`src/rtl/cpu_control_fsm.sv`:
```
// Moore sequencer for the 16-bit RISC core: fetch, decode, execute and writeback strobes.
// Define CTRL_RETIRE_COUNT_EN to add the 16-bit retired-instruction counter output.
module cpu_control_fsm (
  input  logic        clk,
  input  logic        reset,
  input  logic [2:0]  opcode,
  input  logic [1:0]  op,
  output logic [2:0]  nsel,
  output logic        loada,
  output logic        loadb,
  output logic        loadc,
  output logic        loads,
  output logic        asel,
  output logic        bsel,
  output logic [1:0]  vsel,
  output logic        write,
  output logic        loadir,
  output logic        loadpc,
  output logic        pc_clear,
  output logic        msel,
  output logic        mwrite,
  output logic        halted
`ifdef CTRL_RETIRE_COUNT_EN
  ,
  output logic [15:0] retired
`endif
);

  typedef enum logic [3:0] {
    S_RESET, S_FETCH_ADDR, S_FETCH_IR, S_PC_INC, S_DECODE, S_WR_IMM, S_GET_A, S_GET_B,
    S_EXEC, S_WR_C, S_ADDR, S_MEM_RD, S_LD_WR, S_GET_D, S_MEM_WR, S_HALT
  } state_t;

  typedef struct packed {
    logic [2:0] nsel;
    logic       loada;
    logic       loadb;
    logic       loadc;
    logic       loads;
    logic       asel;
    logic       bsel;
    logic [1:0] vsel;
    logic       write;
    logic       loadir;
    logic       loadpc;
    logic       pc_clear;
    logic       msel;
    logic       mwrite;
    logic       halted;
  } ctrl_t;

  localparam ctrl_t CTRL_NONE = ctrl_t'(18'd0);

  state_t state_r;
  state_t state_next_s;
  ctrl_t  ctrl_r;

  // Strobe set for a state; instruction fields matter only in EXEC (MOV reg / CMP variants).
  function automatic ctrl_t decode_ctrl(input state_t s, input logic [2:0] opc, input logic [1:0] o);
    ctrl_t c;
    c = CTRL_NONE;
    case (s)
      S_RESET:      c.pc_clear = 1'b1;
      S_FETCH_ADDR: c.msel = 1'b0;
      S_FETCH_IR:   c.loadir = 1'b1;
      S_PC_INC:     c.loadpc = 1'b1;
      S_DECODE:     c = CTRL_NONE;
      S_WR_IMM:     begin c.nsel = 3'b001; c.vsel = 2'b01; c.write = 1'b1; end
      S_GET_A:      begin c.nsel = 3'b001; c.loada = 1'b1; end
      S_GET_B:      begin c.nsel = 3'b100; c.loadb = 1'b1; end
      S_EXEC: begin
        c.asel = (opc == 3'b110);
        if ((opc == 3'b101) && (o == 2'b01)) c.loads = 1'b1;
        else                                 c.loadc = 1'b1;
      end
      S_WR_C:       begin c.nsel = 3'b010; c.write = 1'b1; end
      S_ADDR:       begin c.bsel = 1'b1; c.loadc = 1'b1; end
      S_MEM_RD:     c.msel = 1'b1;
      S_LD_WR:      begin c.msel = 1'b1; c.nsel = 3'b010; c.vsel = 2'b10; c.write = 1'b1; end
      S_GET_D:      begin c.nsel = 3'b010; c.loadb = 1'b1; end
      S_MEM_WR:     begin c.msel = 1'b1; c.mwrite = 1'b1; end
      S_HALT:       c.halted = 1'b1;
      default:      c = CTRL_NONE;
    endcase
    return c;
  endfunction

  // Next-state logic; instruction fields are consulted only in the branching states.
  always_comb begin
    state_next_s = S_RESET;
    case (state_r)
      S_RESET:      state_next_s = S_FETCH_ADDR;
      S_FETCH_ADDR: state_next_s = S_FETCH_IR;
      S_FETCH_IR:   state_next_s = S_PC_INC;
      S_PC_INC:     state_next_s = S_DECODE;
      S_DECODE: begin
        casez ({opcode, op})
          5'b110_10: state_next_s = S_WR_IMM;
          5'b110_00: state_next_s = S_GET_B;
          5'b101_??: state_next_s = S_GET_A;
          5'b011_00: state_next_s = S_GET_A;
          5'b100_00: state_next_s = S_GET_A;
          5'b111_??: state_next_s = S_HALT;
          default:   state_next_s = S_FETCH_ADDR;
        endcase
      end
      S_WR_IMM:     state_next_s = S_FETCH_ADDR;
      S_GET_A: begin
        if (opcode == 3'b101) state_next_s = S_GET_B;
        else                  state_next_s = S_ADDR;
      end
      S_GET_B:      state_next_s = S_EXEC;
      S_EXEC: begin
        if ((opcode == 3'b101) && (op == 2'b01)) state_next_s = S_FETCH_ADDR;
        else                                     state_next_s = S_WR_C;
      end
      S_WR_C:       state_next_s = S_FETCH_ADDR;
      S_ADDR: begin
        if (opcode == 3'b011) state_next_s = S_MEM_RD;
        else                  state_next_s = S_GET_D;
      end
      S_MEM_RD:     state_next_s = S_LD_WR;
      S_LD_WR:      state_next_s = S_FETCH_ADDR;
      S_GET_D:      state_next_s = S_MEM_WR;
      S_MEM_WR:     state_next_s = S_FETCH_ADDR;
      S_HALT:       state_next_s = S_HALT;
      default:      state_next_s = S_RESET;
    endcase
  end

  // State register plus registered strobes, which always equal decode_ctrl(state_r).
  always_ff @(posedge clk or posedge reset) begin
    if (reset) begin
      state_r <= S_RESET;
      ctrl_r  <= decode_ctrl(S_RESET, 3'b000, 2'b00);
    end else begin
      state_r <= state_next_s;
      ctrl_r  <= decode_ctrl(state_next_s, opcode, op);
    end
  end

  assign nsel     = ctrl_r.nsel;
  assign loada    = ctrl_r.loada;
  assign loadb    = ctrl_r.loadb;
  assign loadc    = ctrl_r.loadc;
  assign loads    = ctrl_r.loads;
  assign asel     = ctrl_r.asel;
  assign bsel     = ctrl_r.bsel;
  assign vsel     = ctrl_r.vsel;
  assign write    = ctrl_r.write;
  assign loadir   = ctrl_r.loadir;
  assign loadpc   = ctrl_r.loadpc;
  assign pc_clear = ctrl_r.pc_clear;
  assign msel     = ctrl_r.msel;
  assign mwrite   = ctrl_r.mwrite;
  assign halted   = ctrl_r.halted;

`ifdef CTRL_RETIRE_COUNT_EN
  logic        retire_s;
  logic [15:0] retired_r;

  // Every return to FETCH_ADDR other than the one out of RESET completes an instruction.
  assign retire_s = (state_next_s == S_FETCH_ADDR) && (state_r != S_RESET);

  // Retired-instruction counter, wraps naturally at 16 bits.
  always_ff @(posedge clk or posedge reset) begin
    if (reset)         retired_r <= 16'd0;
    else if (retire_s) retired_r <= retired_r + 16'd1;
    else               retired_r <= retired_r;
  end

  assign retired = retired_r;
`endif

endmodule

```
`config.mk`:
```
export PLATFORM = asap7
export DESIGN_NAME = cpu_control_fsm
export DESIGN_NICKNAME = d
export VERILOG_FILES = /design/src/rtl/cpu_control_fsm.sv
export SDC_FILE = /design/constraint.sdc
export NUM_CORES = 1
export LEC_CHECK = 0
export BUFFER_PORTS_ARGS = -buffer_cell BUFx2_ASAP7_75t_R
export CAP_MARGIN = 20
export CORE_UTILIZATION = 55
export CORNER = WC
export DETAILED_ROUTE_END_ITERATION = 6
export PLACE_DENSITY = 0.84
export SYNTH_ARGS = -nofsm -noshare
export SYNTH_HDL_FRONTEND = slang
export SYNTH_SLANG_ARGS = --single-unit
```
`constraint.sdc`:
```
# times in ps, capacitances in fF
create_clock -name clk -period 600 [get_ports clk]
set_input_delay 90 -clock clk [delete_from_list [all_inputs] [get_ports clk]]
set_output_delay 90 -clock clk [all_outputs]
set_load 0.5 [all_outputs]
```
After elaboration in Yosys (flattened, before gate mapping)
Index checks and enable logic that the tools add are counted.
{"block": "word_totals", "reg_bits": 22, "elab_cells": 84}
{"block": "op_classes", "n_eq_ne": 37, "mux": 21, "reduce_logical": 10}
{"cell": "4-bit equality test (second input constant)", "n": 16}
{"cell": "4-bit case mux with 12 select lines", "n": 1}
{"cell": "4-bit by 3-bit equality test with 1-bit output (second input constant)", "n": 7}
{"cell": "4-bit by 2-bit equality test with 1-bit output (second input constant)", "n": 4}
{"cell": "4-bit case mux with 4 select lines", "n": 1}
{"cell": "5-bit equality test (second input constant)", "n": 3}
{"cell": "1-bit 2-to-1 mux", "n": 12}
{"cell": "3-bit OR reduction", "n": 4}
{"cell": "3-bit equality test (second input constant)", "n": 3}
{"cell": "3-bit case mux with 3 select lines", "n": 1}
{"cell": "4-bit logical NOT", "n": 2}
{"cell": "4-bit 2-to-1 mux", "n": 2}
{"cell": "5-bit by 4-bit equality test with 1-bit output (second input constant)", "n": 1}
{"cell": "5-bit OR reduction", "n": 1}
{"cell": "4-bit by 1-bit equality test with 1-bit output (second input constant)", "n": 1}
{"cell": "2-bit case mux with 2 select lines", "n": 1}
{"cell": "2-bit OR reduction", "n": 2}
{"cell": "3-bit by 2-bit equality test with 1-bit output (second input constant)", "n": 1}
{"cell": "3-bit 2-to-1 mux", "n": 1}
{"cell": "2-bit by 1-bit equality test with 1-bit output (second input constant)", "n": 1}
{"cell": "2-bit 2-to-1 mux", "n": 1}
{"cell": "1-bit case mux with 2 select lines", "n": 1}
{"cell": "1-bit logical AND", "n": 1}

Longest topological paths before layout
Gate-level depths: netlist of the first run.
{"block": "logic_depth", "ltp_word": 7, "ltp_mapped": 9}

Worst setup path after synthesis of the first run
OpenSTA, ideal clock, no wires.
{"block": "synth_path", "path_kind": "reg-to-reg", "from": "register state_r[1]", "to": "register ctrl_r, in the netlist write", "setup_time_ps": 33.3, "arrival_ps": 429.2, "t_required_ps": 566.7, "slack_ps": 137.5, "path_stages_with_launch": 9, "n_path_buf": 2, "synth_period_minus_slack_ps": 462.5, "path_cell_list": "DFFASRHQNx1 > BUFx5 > INVx1 > AND3x1 > AND5x1 > OR4x2 > BUFx3 > AND4x2 > OR2x6"}
{"block": "synth_via", "elab_chain_cells": 6, "word_cells_on_any_way": 23, "classes_between": "eq/ne: 18; mux: 2; reduce/logical: 3"}
{"item": "start, declared", "line_no": "54", "source": "state_t state_r;"}
{"item": "start signal, assigned", "line_no": "137", "source": "state_r <= state_next_s;"}
{"item": "4-bit equality test (tied with other cells)", "line_no": "91", "source": "case (state_r)"}
{"item": "5-bit OR reduction (no line)"}
{"item": "4-bit case mux with 12 select lines *", "line_no": "91"}
{"item": "net state_next_s[2]", "line_no": "55", "source": "state_t state_next_s;"}
{"item": "4-bit equality test / 4-bit by 3-bit equality test with 1-bit output (equally long branches)", "line_no": "62", "source": "case (s)"}
{"item": "3-bit OR reduction (no line) *"}
{"item": "1-bit 2-to-1 mux *", "line_no": "62"}
{"item": "end signal, assigned", "line_no": "135", "source": "ctrl_r <= decode_ctrl(S_RESET, 3'b000, 2'b00);"}
{"item": "end signal, assigned", "line_no": "138", "source": "ctrl_r <= decode_ctrl(state_next_s, opcode, op);"}
{"item": "end, declared", "line_no": "56", "source": "ctrl_t ctrl_r;"}
The timed path passes the listed nets; every way through them passes the cells marked *.

Final worst setup path of the first run
{"block": "layout_path", "from": "register state_r[2]", "to": "register ctrl_r, in the netlist write"}
The elaborated chain is that of the path after synthesis.

==> results of run 1 <==
logic make-up (layout without fill, tap and decap cells):
family	count (synthesis)	in the layout
and+or+nand+nor	37	37
AOI/OAI and AO/OA	23	23
xor gates and xnor gates	2	2
DFF	22	22
buffers and inverters	38	59
other	2	23
metal layers:
| layer | GRT usage (%) | routed length [um] |
|---|---|---|
| M2 | 11.5 | 87 |
| M3 | 13.7 | 147 |
| M4 | 1.71 | 30 |
| M5 | 3.86 | 12 |
| M6 | 0 | 0 |
| M7 | 0 | 0 |
power groups by stage:
stage / combinational, uW / sequential [uW] / clock (uW)
final: 71.9 / 50.2 / 18.1
after global routing: 75.5 / 51.0 / 19.3
after CTS: 71.7 / 50.2 / 18.4
after detailed placement: 71.7 / 51.1 / 0
after global placement: 71.0 / 50.9 / 0
after floorplan: 69.6 / 44.0 / 0
final cells by class:
| cell class | instances | area (um^2) | share of cell area [%] |
|---|---|---|---|
| tie | 23 | 1.01 | 4.87 |
| timing repair buffer | 25 | 1.82 | 8.83 |
| multi-input combinational | 62 | 6.60 | 32.0 |
| sequential | 22 | 8.34 | 40.4 |
| tap | 40 | 1.17 | 5.65 |
| inverter | 30 | 1.31 | 6.36 |
| clock buffer | 4 | 0.394 | 1.91 |
worst paths after layout:
path,startpoint,endpoint,cells past startpoint
worst max-delay path,state_r[2],write,6
worst min-delay path,opcode[1],asel,2
worst max register to register,state_r[2],write,6
worst min register to register,state_r[3],loadpc,1
max in group asynchronous,reset,pc_clear,3
min in group asynchronous,reset,nsel[1],3
per-stage QoR:
stage,std cells,util [%],instance area [um^2]
after CTS,206,69.4,20.6
after detailed placement,202,68.1,20.3
after floorplan,145,-,18.1
final,206,69.4,20.6
after global placement,202,68.1,20.3
after global routing,206,69.4,20.6
worst max-delay path, cell delays in order (launching register included):
cell and delay (ps):
DFFASRHQNx1 146, INVx1 56, AND2x2 56, OA211x2 64
AOI211x1 54, AND4x2 73, OR2x6 33
synth_stat cells, types with 2 or more instances:
master	number	area, um^2
INVx1	30	1.31
OAI21x1	2	0.233
OA21x2	4	0.408
AND3x1	8	0.700
NOR2x1	4	0.350
AND5x1	2	0.233
NAND2x1	2	0.175
AND4x1	2	0.204
AO21x1	4	0.350
OR3x1	2	0.175
AND4x2	3	0.350
AND2x2	9	0.787
BUFx2	2	0.146
OA211x2	7	0.816
AO32x1	2	0.233
BUFx6f	2	0.292
BUFx3	3	0.262
DFFASRHQNx1	22	8.34
==> metrics.cfg, run 1 <==
[finish]
fin_nets = 174
final_cell_mix = 30 x INVx1, 28 x BUFx2, 22 x DFFASRHQNx1, 22 x TIEHIx1, 9 x AND2x2
top_register = state_r
fillers = 164
drive_above_1_share_pct = 35.5
syn2layout_area_growth_pct = 20.3
diodes = 0
layout_commonest_cell = INVx1
largest_reg_flops = 4

[synth]
synth-seq-area-share_pct = 48.6
ys.flop_type = DFFASRHQNx1
synth_xor_area_share_pct = 1.87
synth_comb_area_leader = simple AND/OR/NAND/NOR gates
netlist_area_um2 = 17.2
avgSynthCellArea_um2 = 0.138
synth_compound_area_share_pct = 15.5
synth-simple-area-share_pct = 21.2
synth_fa_ha_area_share_pct = 0
ys_warn_count = 1
synthCells = 124
synth_seq_cells = 22
async_reset_ff_share_pct = 100
synth_cell_types = 32

[clock_network]
hold_buffers = 0
cts_buffers = 3
cts_tree = built
root_buffer = BUFx2
clk_latency_ps = 70
postCtsSetupRepairBufs = 0
cts.sinks = 22
clk_pin_slew_worst_paths_ps = 53
clockBufferDepth = 2
htree_num_levels = 1
cts_resized = 0

[drt]
vias_per_cell = 5.73
drc = 0
drt_iter0_markers = 45
ant_nets = 0
wl_um = 279
firstDrtPassIters = 3
wl_per_cell_um = 1.35
vias = 1180

[die]
die-area_um2 = 57.5
fp.dieH_um = 7.59
start_util_pct = 57.7
num_rows = 20
ios = 25
die_w_um = 7.59
core_um2 = 29.7

[power]
power_density_nw_per_um2 = 6790
seqPwrFrac_pct = 35.8
p_leak_uw = 0.196
clockPowerShare_pct = 12.9
finalPower_uw = 140
sw_frac_of_total_pct = 37.8
pwr-share-comb_pct = 51.3
p_sw_uw = 53.0
p_int_uw = 87.0
ir_worst_vdd_mv = 3.73

[global_route]
grt_max_degree = 23
grtUsageTotal_pct = 6.28
grt_pass1_wl_um = 467
gr-total-overflow = 0
grt_pass1_vias = 1085

[critical_path]
reg2reg_slack_ps = 92
crit_arrival_ps = 553
cp_max_fo = 11
timing_worst_setup_path_type = flop to flop
worstSetupEndpointType = flop
cp-start-kind = flop
required_ps = 645

[timing]
max-slew-margin-rel_pct = 55.5
clock.fmax_ghz = 1.97
finClkSkew_ps = 6.92
setup_viol = 0
period_share_pct = 84.7
holdWs_ps = 55.0
fin_tns_setup_ps = 0
tightest_slew_ps = 143
finalCriticalPeriod_ps = 508
layout_setup_ws_ps = 91.9
grt_setup_unrepaired = false
hold_viol = 0
drv_slew = 0

[outcome]
status = finished, final reports clean

[min_path]
hold_path.class = input port to flop

[placed_design]
pre_cts_ws_ps = 104
dp_hpwl_um = 228
placement.io_buffers = 24
globalplace.congestion = 0.526

[flow_run]
maxCapViolCount = 0

No activity file was read; power rests on OpenSTA's default activity.
==> inputs of run 2 (changes only) <==
==> constraint.sdc (replaced) <==
# times in ps, capacitances in fF
create_clock -name clk -period 530 [get_ports clk]
set_input_delay 79.5 -clock clk [delete_from_list [all_inputs] [get_ports clk]]
set_output_delay 79.5 -clock clk [all_outputs]
set_load 0.5 [all_outputs]
==> run 2 against run 1 <==
  * Hold slack worse by 12 ps
  * Count of clock-buffer cells in the layout stayed put
  * Fmax is 6.4% higher
  * Clock skew is 0.28 ps lower
  * Register-to-register slack worse by 39 ps
  * Critical path type unchanged
  * Critical endpoint unchanged
==> metrics.cfg, run 2 (synthesis gave the netlist of run 1 again) <==
[outcome]
status = finished, final reports clean  ; unchanged

[finish]
final_cell_mix = 31 x BUFx2, 30 x INVx1, 22 x DFFASRHQNx1, 22 x TIEHIx1, 9 x AND2x2  ; was 30 x INVx1, 28 x BUFx2, 22 x DFFASRHQNx1, 22 x TIEHIx1, 9 x AND2x2
drive_above_1_share_pct = 36.7  ; was 35.5%
syn2layout_area_growth_pct = 21.6  ; was 20.3%
final_util_pct = 70.1  ; was 69.4%
top_register = state_r  ; unchanged
layout_commonest_cell = BUFx2  ; was INVx1
diodes = 0  ; unchanged
fin_nets = 177  ; was 174
largest_reg_flops = 4  ; unchanged

[die]
start_util_pct = 57.7  ; unchanged
die-area_um2 = 57.5  ; unchanged
core_um2 = 29.7  ; unchanged
num_rows = 20  ; unchanged
fp.dieH_um = 7.59  ; unchanged
ios = 25  ; unchanged
die_w_um = 7.59  ; unchanged

[timing]
hold_viol = 0  ; unchanged
tightest_slew_ps = 144  ; was 143 ps
fin_tns_setup_ps = 0  ; unchanged
period_share_pct = 90.1  ; was 84.7%
grt_setup_unrepaired = false  ; unchanged
drv_slew = 0  ; unchanged
finalCriticalPeriod_ps = 478  ; was 508 ps
setup_viol = 0  ; unchanged
finClkSkew_ps = 6.64  ; was 6.92 ps
clock.fmax_ghz = 2.09  ; was 1.97 GHz
max-slew-margin-rel_pct = 55.0  ; was 55.5%

[critical_path]
r2r_start = state_r[3]  ; was state_r[2]
slowest_stage = DFFASRHQNx1  ; unchanged
reg2reg_slack_ps = 52  ; was 92 ps
reg2reg_to = write  ; unchanged
crit_chain = INVx1 > OR3x1 > OA211x2 > AOI211x1 > AND4x2 > OR2x6  ; was INVx1 > AND2x2 > OA211x2 > AOI211x1 > AND4x2 > OR2x6
max_stage_delay_ps = 137  ; was 146 ps
cp_max_fo = 9  ; was 11
cp-start-kind = flop  ; unchanged
required_ps = 575  ; was 645 ps
worstSetupEndpointType = flop  ; unchanged
crit_arrival_ps = 522  ; was 553 ps
timing_worst_setup_path_type = flop to flop  ; unchanged
reg2reg_depth = 6  ; unchanged

[clock_network]
clk_latency_ps = 71  ; was 70 ps
root_buffer = BUFx2  ; unchanged
clockBufferDepth = 2  ; unchanged
cts_resized = 0  ; unchanged
hold_buffers = 0  ; unchanged
cts_tree = built  ; unchanged
cts.sinks = 22  ; unchanged
htree_num_levels = 1  ; unchanged
postCtsSetupRepairBufs = 0  ; unchanged
clk_pin_slew_worst_paths_ps = 54  ; was 53 ps
cts_buffers = 3  ; unchanged

[drt]
vias = 1202  ; was 1180
wl_m2_um = 87  ; unchanged
m4_length_um = 35  ; was 30 um
wl_per_cell_um = 1.34  ; was 1.35 um
wl_m3_um = 143  ; was 147 um
vias_per_cell = 5.75  ; was 5.73
firstDrtPassIters = 2  ; was 3
ant_nets = 0  ; unchanged
drt_iter0_markers = 45  ; unchanged
wl_um = 280  ; was 279 um
drc = 0  ; unchanged

[min_path]
min_to = asel  ; unchanged
hold_start = opcode[1]  ; unchanged
min_path_cells = 2  ; unchanged
hold_path.class = input port to flop  ; unchanged

[power]
power_density_nw_per_um2 = 7720  ; was 6790 nW/um^2
ir_worst_vdd_mv = 3.97  ; was 3.73 mV
p_leak_uw = 0.199  ; was 0.196 uW

[global_route]
grt_pass1_wl_um = 485  ; was 467 um
grtUsageTotal_pct = 6.51  ; was 6.28%
gr-total-overflow = 0  ; unchanged
grt_max_degree = 23  ; unchanged
grt_pass1_vias = 1129  ; was 1085

[placed_design]
dp_hpwl_um = 223  ; was 228 um
placement.io_buffers = 24  ; unchanged
globalplace.congestion = 0.512  ; was 0.526

[flow_run]
maxCapViolCount = 0  ; unchanged

-- run 2: how the worst max path moves through the flow --
stage	from	end	slack (ps)	cells after the start
floorplan	state_r[1]	write	68	8
global placement	state_r[3]	write	76	6
detailed placement	state_r[3]	write	70	6
CTS	state_r[3]	write	59	6
global route	state_r[3]	write	44	6
finish	state_r[3]	write	52	6
-- run 2: cell type report --
cell class              count  area (um^2)
tie cells                  23         1.01
fillers                   149         8.88
well taps                  40         1.17
flip-flops and latches     22         8.34
multi-input cells          62         6.60
repair buffers             28         2.04
inverters                  30         1.31
clock buffers               4        0.394
-- run 2: layer usage --
layer	GRT usage [%]	part of all wire, %	vias to the layer above
M7	0	0	-
M6	0	0	0
M5	3.78	5.0	0
M4	2.78	13	13
M3	13.1	51	90
M2	12.5	31	633
M1	-	-	466
-- run 2: report_power, final --
part / internal [uW] / switching [uW] / total, uW
clock: 9.52 / 11.0 / 20.5
sequential: 45.9 / 6.41 / 52.4
combinational: 44.9 / 43.1 / 88.2
total: 100 / 60.6 / 161
-- run 2: worst max-delay path, delay by kind of cell (launching register included) --
kind                   cells  cell delay [ps]
flip-flops                 1              137
AO/OA/AOI/OAI              2              106
AND/OR/NAND/NOR            3              155
buffers and inverters      1               54
-- run 2: per-stage QoR --
step           cell area [um^2]  hold WS, ps  instances  worst slack, ps  power [uW]
2_1_floorplan              18.1         88.4        145             67.5         129
3_3_place_gp               20.5          129        205             75.9         140
3_5_place_dp               20.5          130        205             70.4         141
4_1_cts                    20.9         41.7        209             58.7         161
5_1_grt                    20.9         39.4        209             44.0         168
6_report                   20.9         43.0        209             52.5         161
==> inputs of run 3 (changes only) <==
--- a/config.mk
+++ b/config.mk
@@ -10,6 +10,7 @@
 export CORE_UTILIZATION = 55
 export CORNER = WC
 export DETAILED_ROUTE_END_ITERATION = 6
+export MAX_ROUTING_LAYER = M5
 export PLACE_DENSITY = 0.84
 export SYNTH_ARGS = -nofsm -noshare
 export SYNTH_HDL_FRONTEND = slang
==> run 3 against run 2 <==
  * Final area unchanged
  * First-iteration DRC count decreased by 6.7%
  * Total power about the same
  * Clock skew decreased by 0.083 ps
  * Largest cell class unchanged
  * Highest routed layer unchanged
==> metrics.cfg, run 3 (synthesis gave the netlist of run 1 again) <==
[global_route]
gr-total-overflow = 0  ; unchanged
grt_max_degree = 23  ; unchanged
grt_pass1_vias = 1130  ; was 1129
grt_pass1_wl_um = 484  ; was 485 um
grtUsageTotal_pct = 8.50  ; was 6.51%

[drt]
ant_nets = 0  ; unchanged
vias_per_cell = 5.67  ; was 5.75
wl_m2_um = 92  ; was 87 um
m4_length_um = 31  ; was 35 um
firstDrtPassIters = 2  ; unchanged
wl_m3_um = 141  ; was 143 um
wl_per_cell_um = 1.33  ; was 1.34 um
vias = 1186  ; was 1202
drt_iter0_markers = 42  ; was 45
drc = 0  ; unchanged
wl_um = 279  ; was 280 um

[die]
die-area_um2 = 57.5  ; unchanged
start_util_pct = 57.7  ; unchanged
core_um2 = 29.7  ; unchanged
num_rows = 20  ; unchanged
die_w_um = 7.59  ; unchanged
fp.dieH_um = 7.59  ; unchanged
ios = 25  ; unchanged

[placed_design]
pre_cts_ws_ps = 70.3  ; was 70.4 ps
placement.io_buffers = 24  ; unchanged
dp_hpwl_um = 223  ; unchanged
globalplace.congestion = 0.572  ; was 0.512

[timing]
drv_slew = 0  ; unchanged
finClkSkew_ps = 6.56  ; was 6.64 ps
layout_setup_ws_ps = 55.2  ; was 52.5 ps
fin_tns_setup_ps = 0  ; unchanged
period_share_pct = 89.6  ; was 90.1%
clock.fmax_ghz = 2.11  ; was 2.09 GHz
grt_setup_unrepaired = false  ; unchanged
max-slew-margin-rel_pct = 54.4  ; was 55.0%
hold_viol = 0  ; unchanged
tightest_slew_ps = 146  ; was 144 ps
setup_viol = 0  ; unchanged
finalCriticalPeriod_ps = 475  ; was 478 ps
holdWs_ps = 42.8  ; was 43.0 ps

[power]
ir_worst_vdd_mv = 3.96  ; was 3.97 mV
finalPower_uw = 161  ; about the same
p_leak_uw = 0.199  ; unchanged
power_density_nw_per_um2 = 7720  ; about the same

[finish]
final_cell_mix = 31 x BUFx2, 30 x INVx1, 22 x DFFASRHQNx1, 22 x TIEHIx1, 9 x AND2x2  ; unchanged
syn2layout_area_growth_pct = 21.6  ; unchanged
fin_nets = 177  ; unchanged
drive_above_1_share_pct = 36.7  ; unchanged
top_register = state_r  ; unchanged
largest_reg_flops = 4  ; unchanged
final_util_pct = 70.1  ; unchanged
layout_commonest_cell = BUFx2  ; unchanged
fillers = 149  ; unchanged
diodes = 0  ; unchanged

[clock_network]
root_buffer = BUFx2  ; unchanged
clockBufferDepth = 2  ; unchanged
clk_pin_slew_worst_paths_ps = 54  ; about the same
cts.sinks = 22  ; unchanged
htree_num_levels = 1  ; unchanged
cts_buffers = 3  ; unchanged
hold_buffers = 0  ; unchanged
clk_latency_ps = 71  ; about the same
cts_tree = built  ; unchanged
cts_resized = 0  ; unchanged
postCtsSetupRepairBufs = 0  ; unchanged

[critical_path]
timing_worst_setup_path_type = flop to flop  ; unchanged
worstSetupEndpointType = flop  ; unchanged
cp-start-kind = flop  ; unchanged
crit_arrival_ps = 519  ; was 522 ps
required_ps = 575  ; about the same
cp_max_fo = 9  ; unchanged
startpoint = state_r[3]  ; unchanged
r2r_start = state_r[3]  ; unchanged

[min_path]
hold_path.class = input port to flop  ; unchanged
hold_start = opcode[1]  ; unchanged

[outcome]
status = finished, final reports clean  ; unchanged

[flow_run]
maxCapViolCount = 0  ; unchanged

-- run 3: report_power, final --
group / leakage [uW] / internal [uW] / switching (uW)
clock: 0.00613 / 9.52 / 11.0
sequential: 0.0439 / 45.9 / 6.34
combinational: 0.149 / 44.9 / 43.1
total: 0.199 / 100 / 60.4
-- run 3: path summary, 6_finish.rpt --
path                            end  slack (ps)  cells past startpoint
max in group asynchronous  pc_clear         397                      3
min reg2reg                  loadpc         133                      1
min in group asynchronous   nsel[0]          56                      3
min                            asel          43                      2
max                           write          55                      6
max reg2reg                   write          55                      6
-- run 3: layout make-up --
type	instances	area, um^2	share of cell area, %
tie cells	23	1.01	4.82
clock buffers	4	0.394	1.89
multi-input cells	62	6.60	31.7
well taps	40	1.17	5.59
flip-flops and latches	22	8.34	40.0
repair buffers	28	2.04	9.78
inverters	30	1.31	6.29
-- run 3: worst max-delay path: stages (launching register included) --
cell and delay [ps]:
DFFASRHQNx1 135, INVx1 53, OR3x1 51, OA211x2 56, AOI211x1 50, AND4x2 72
OR2x6 32
-- run 3: through the flow --
step | instances | area, um^2
5_1_grt | 209 | 20.9
4_1_cts | 209 | 20.9
6_report | 209 | 20.9
2_1_floorplan | 145 | 18.1
3_5_place_dp | 205 | 20.5
3_3_place_gp | 205 | 20.5
-- run 3: metal layers --
| metal | up-vias | track usage [%] | share of wire (%) |
|---|---|---|---|
| M7 | - | - | 0 |
| M6 | 0 | - | 0 |
| M5 | 0 | 3.78 | 5.0 |
| M4 | 12 | 2.35 | 11 |
| M3 | 83 | 13.2 | 51 |
| M2 | 625 | 12.7 | 33 |
| M1 | 466 | - | - |
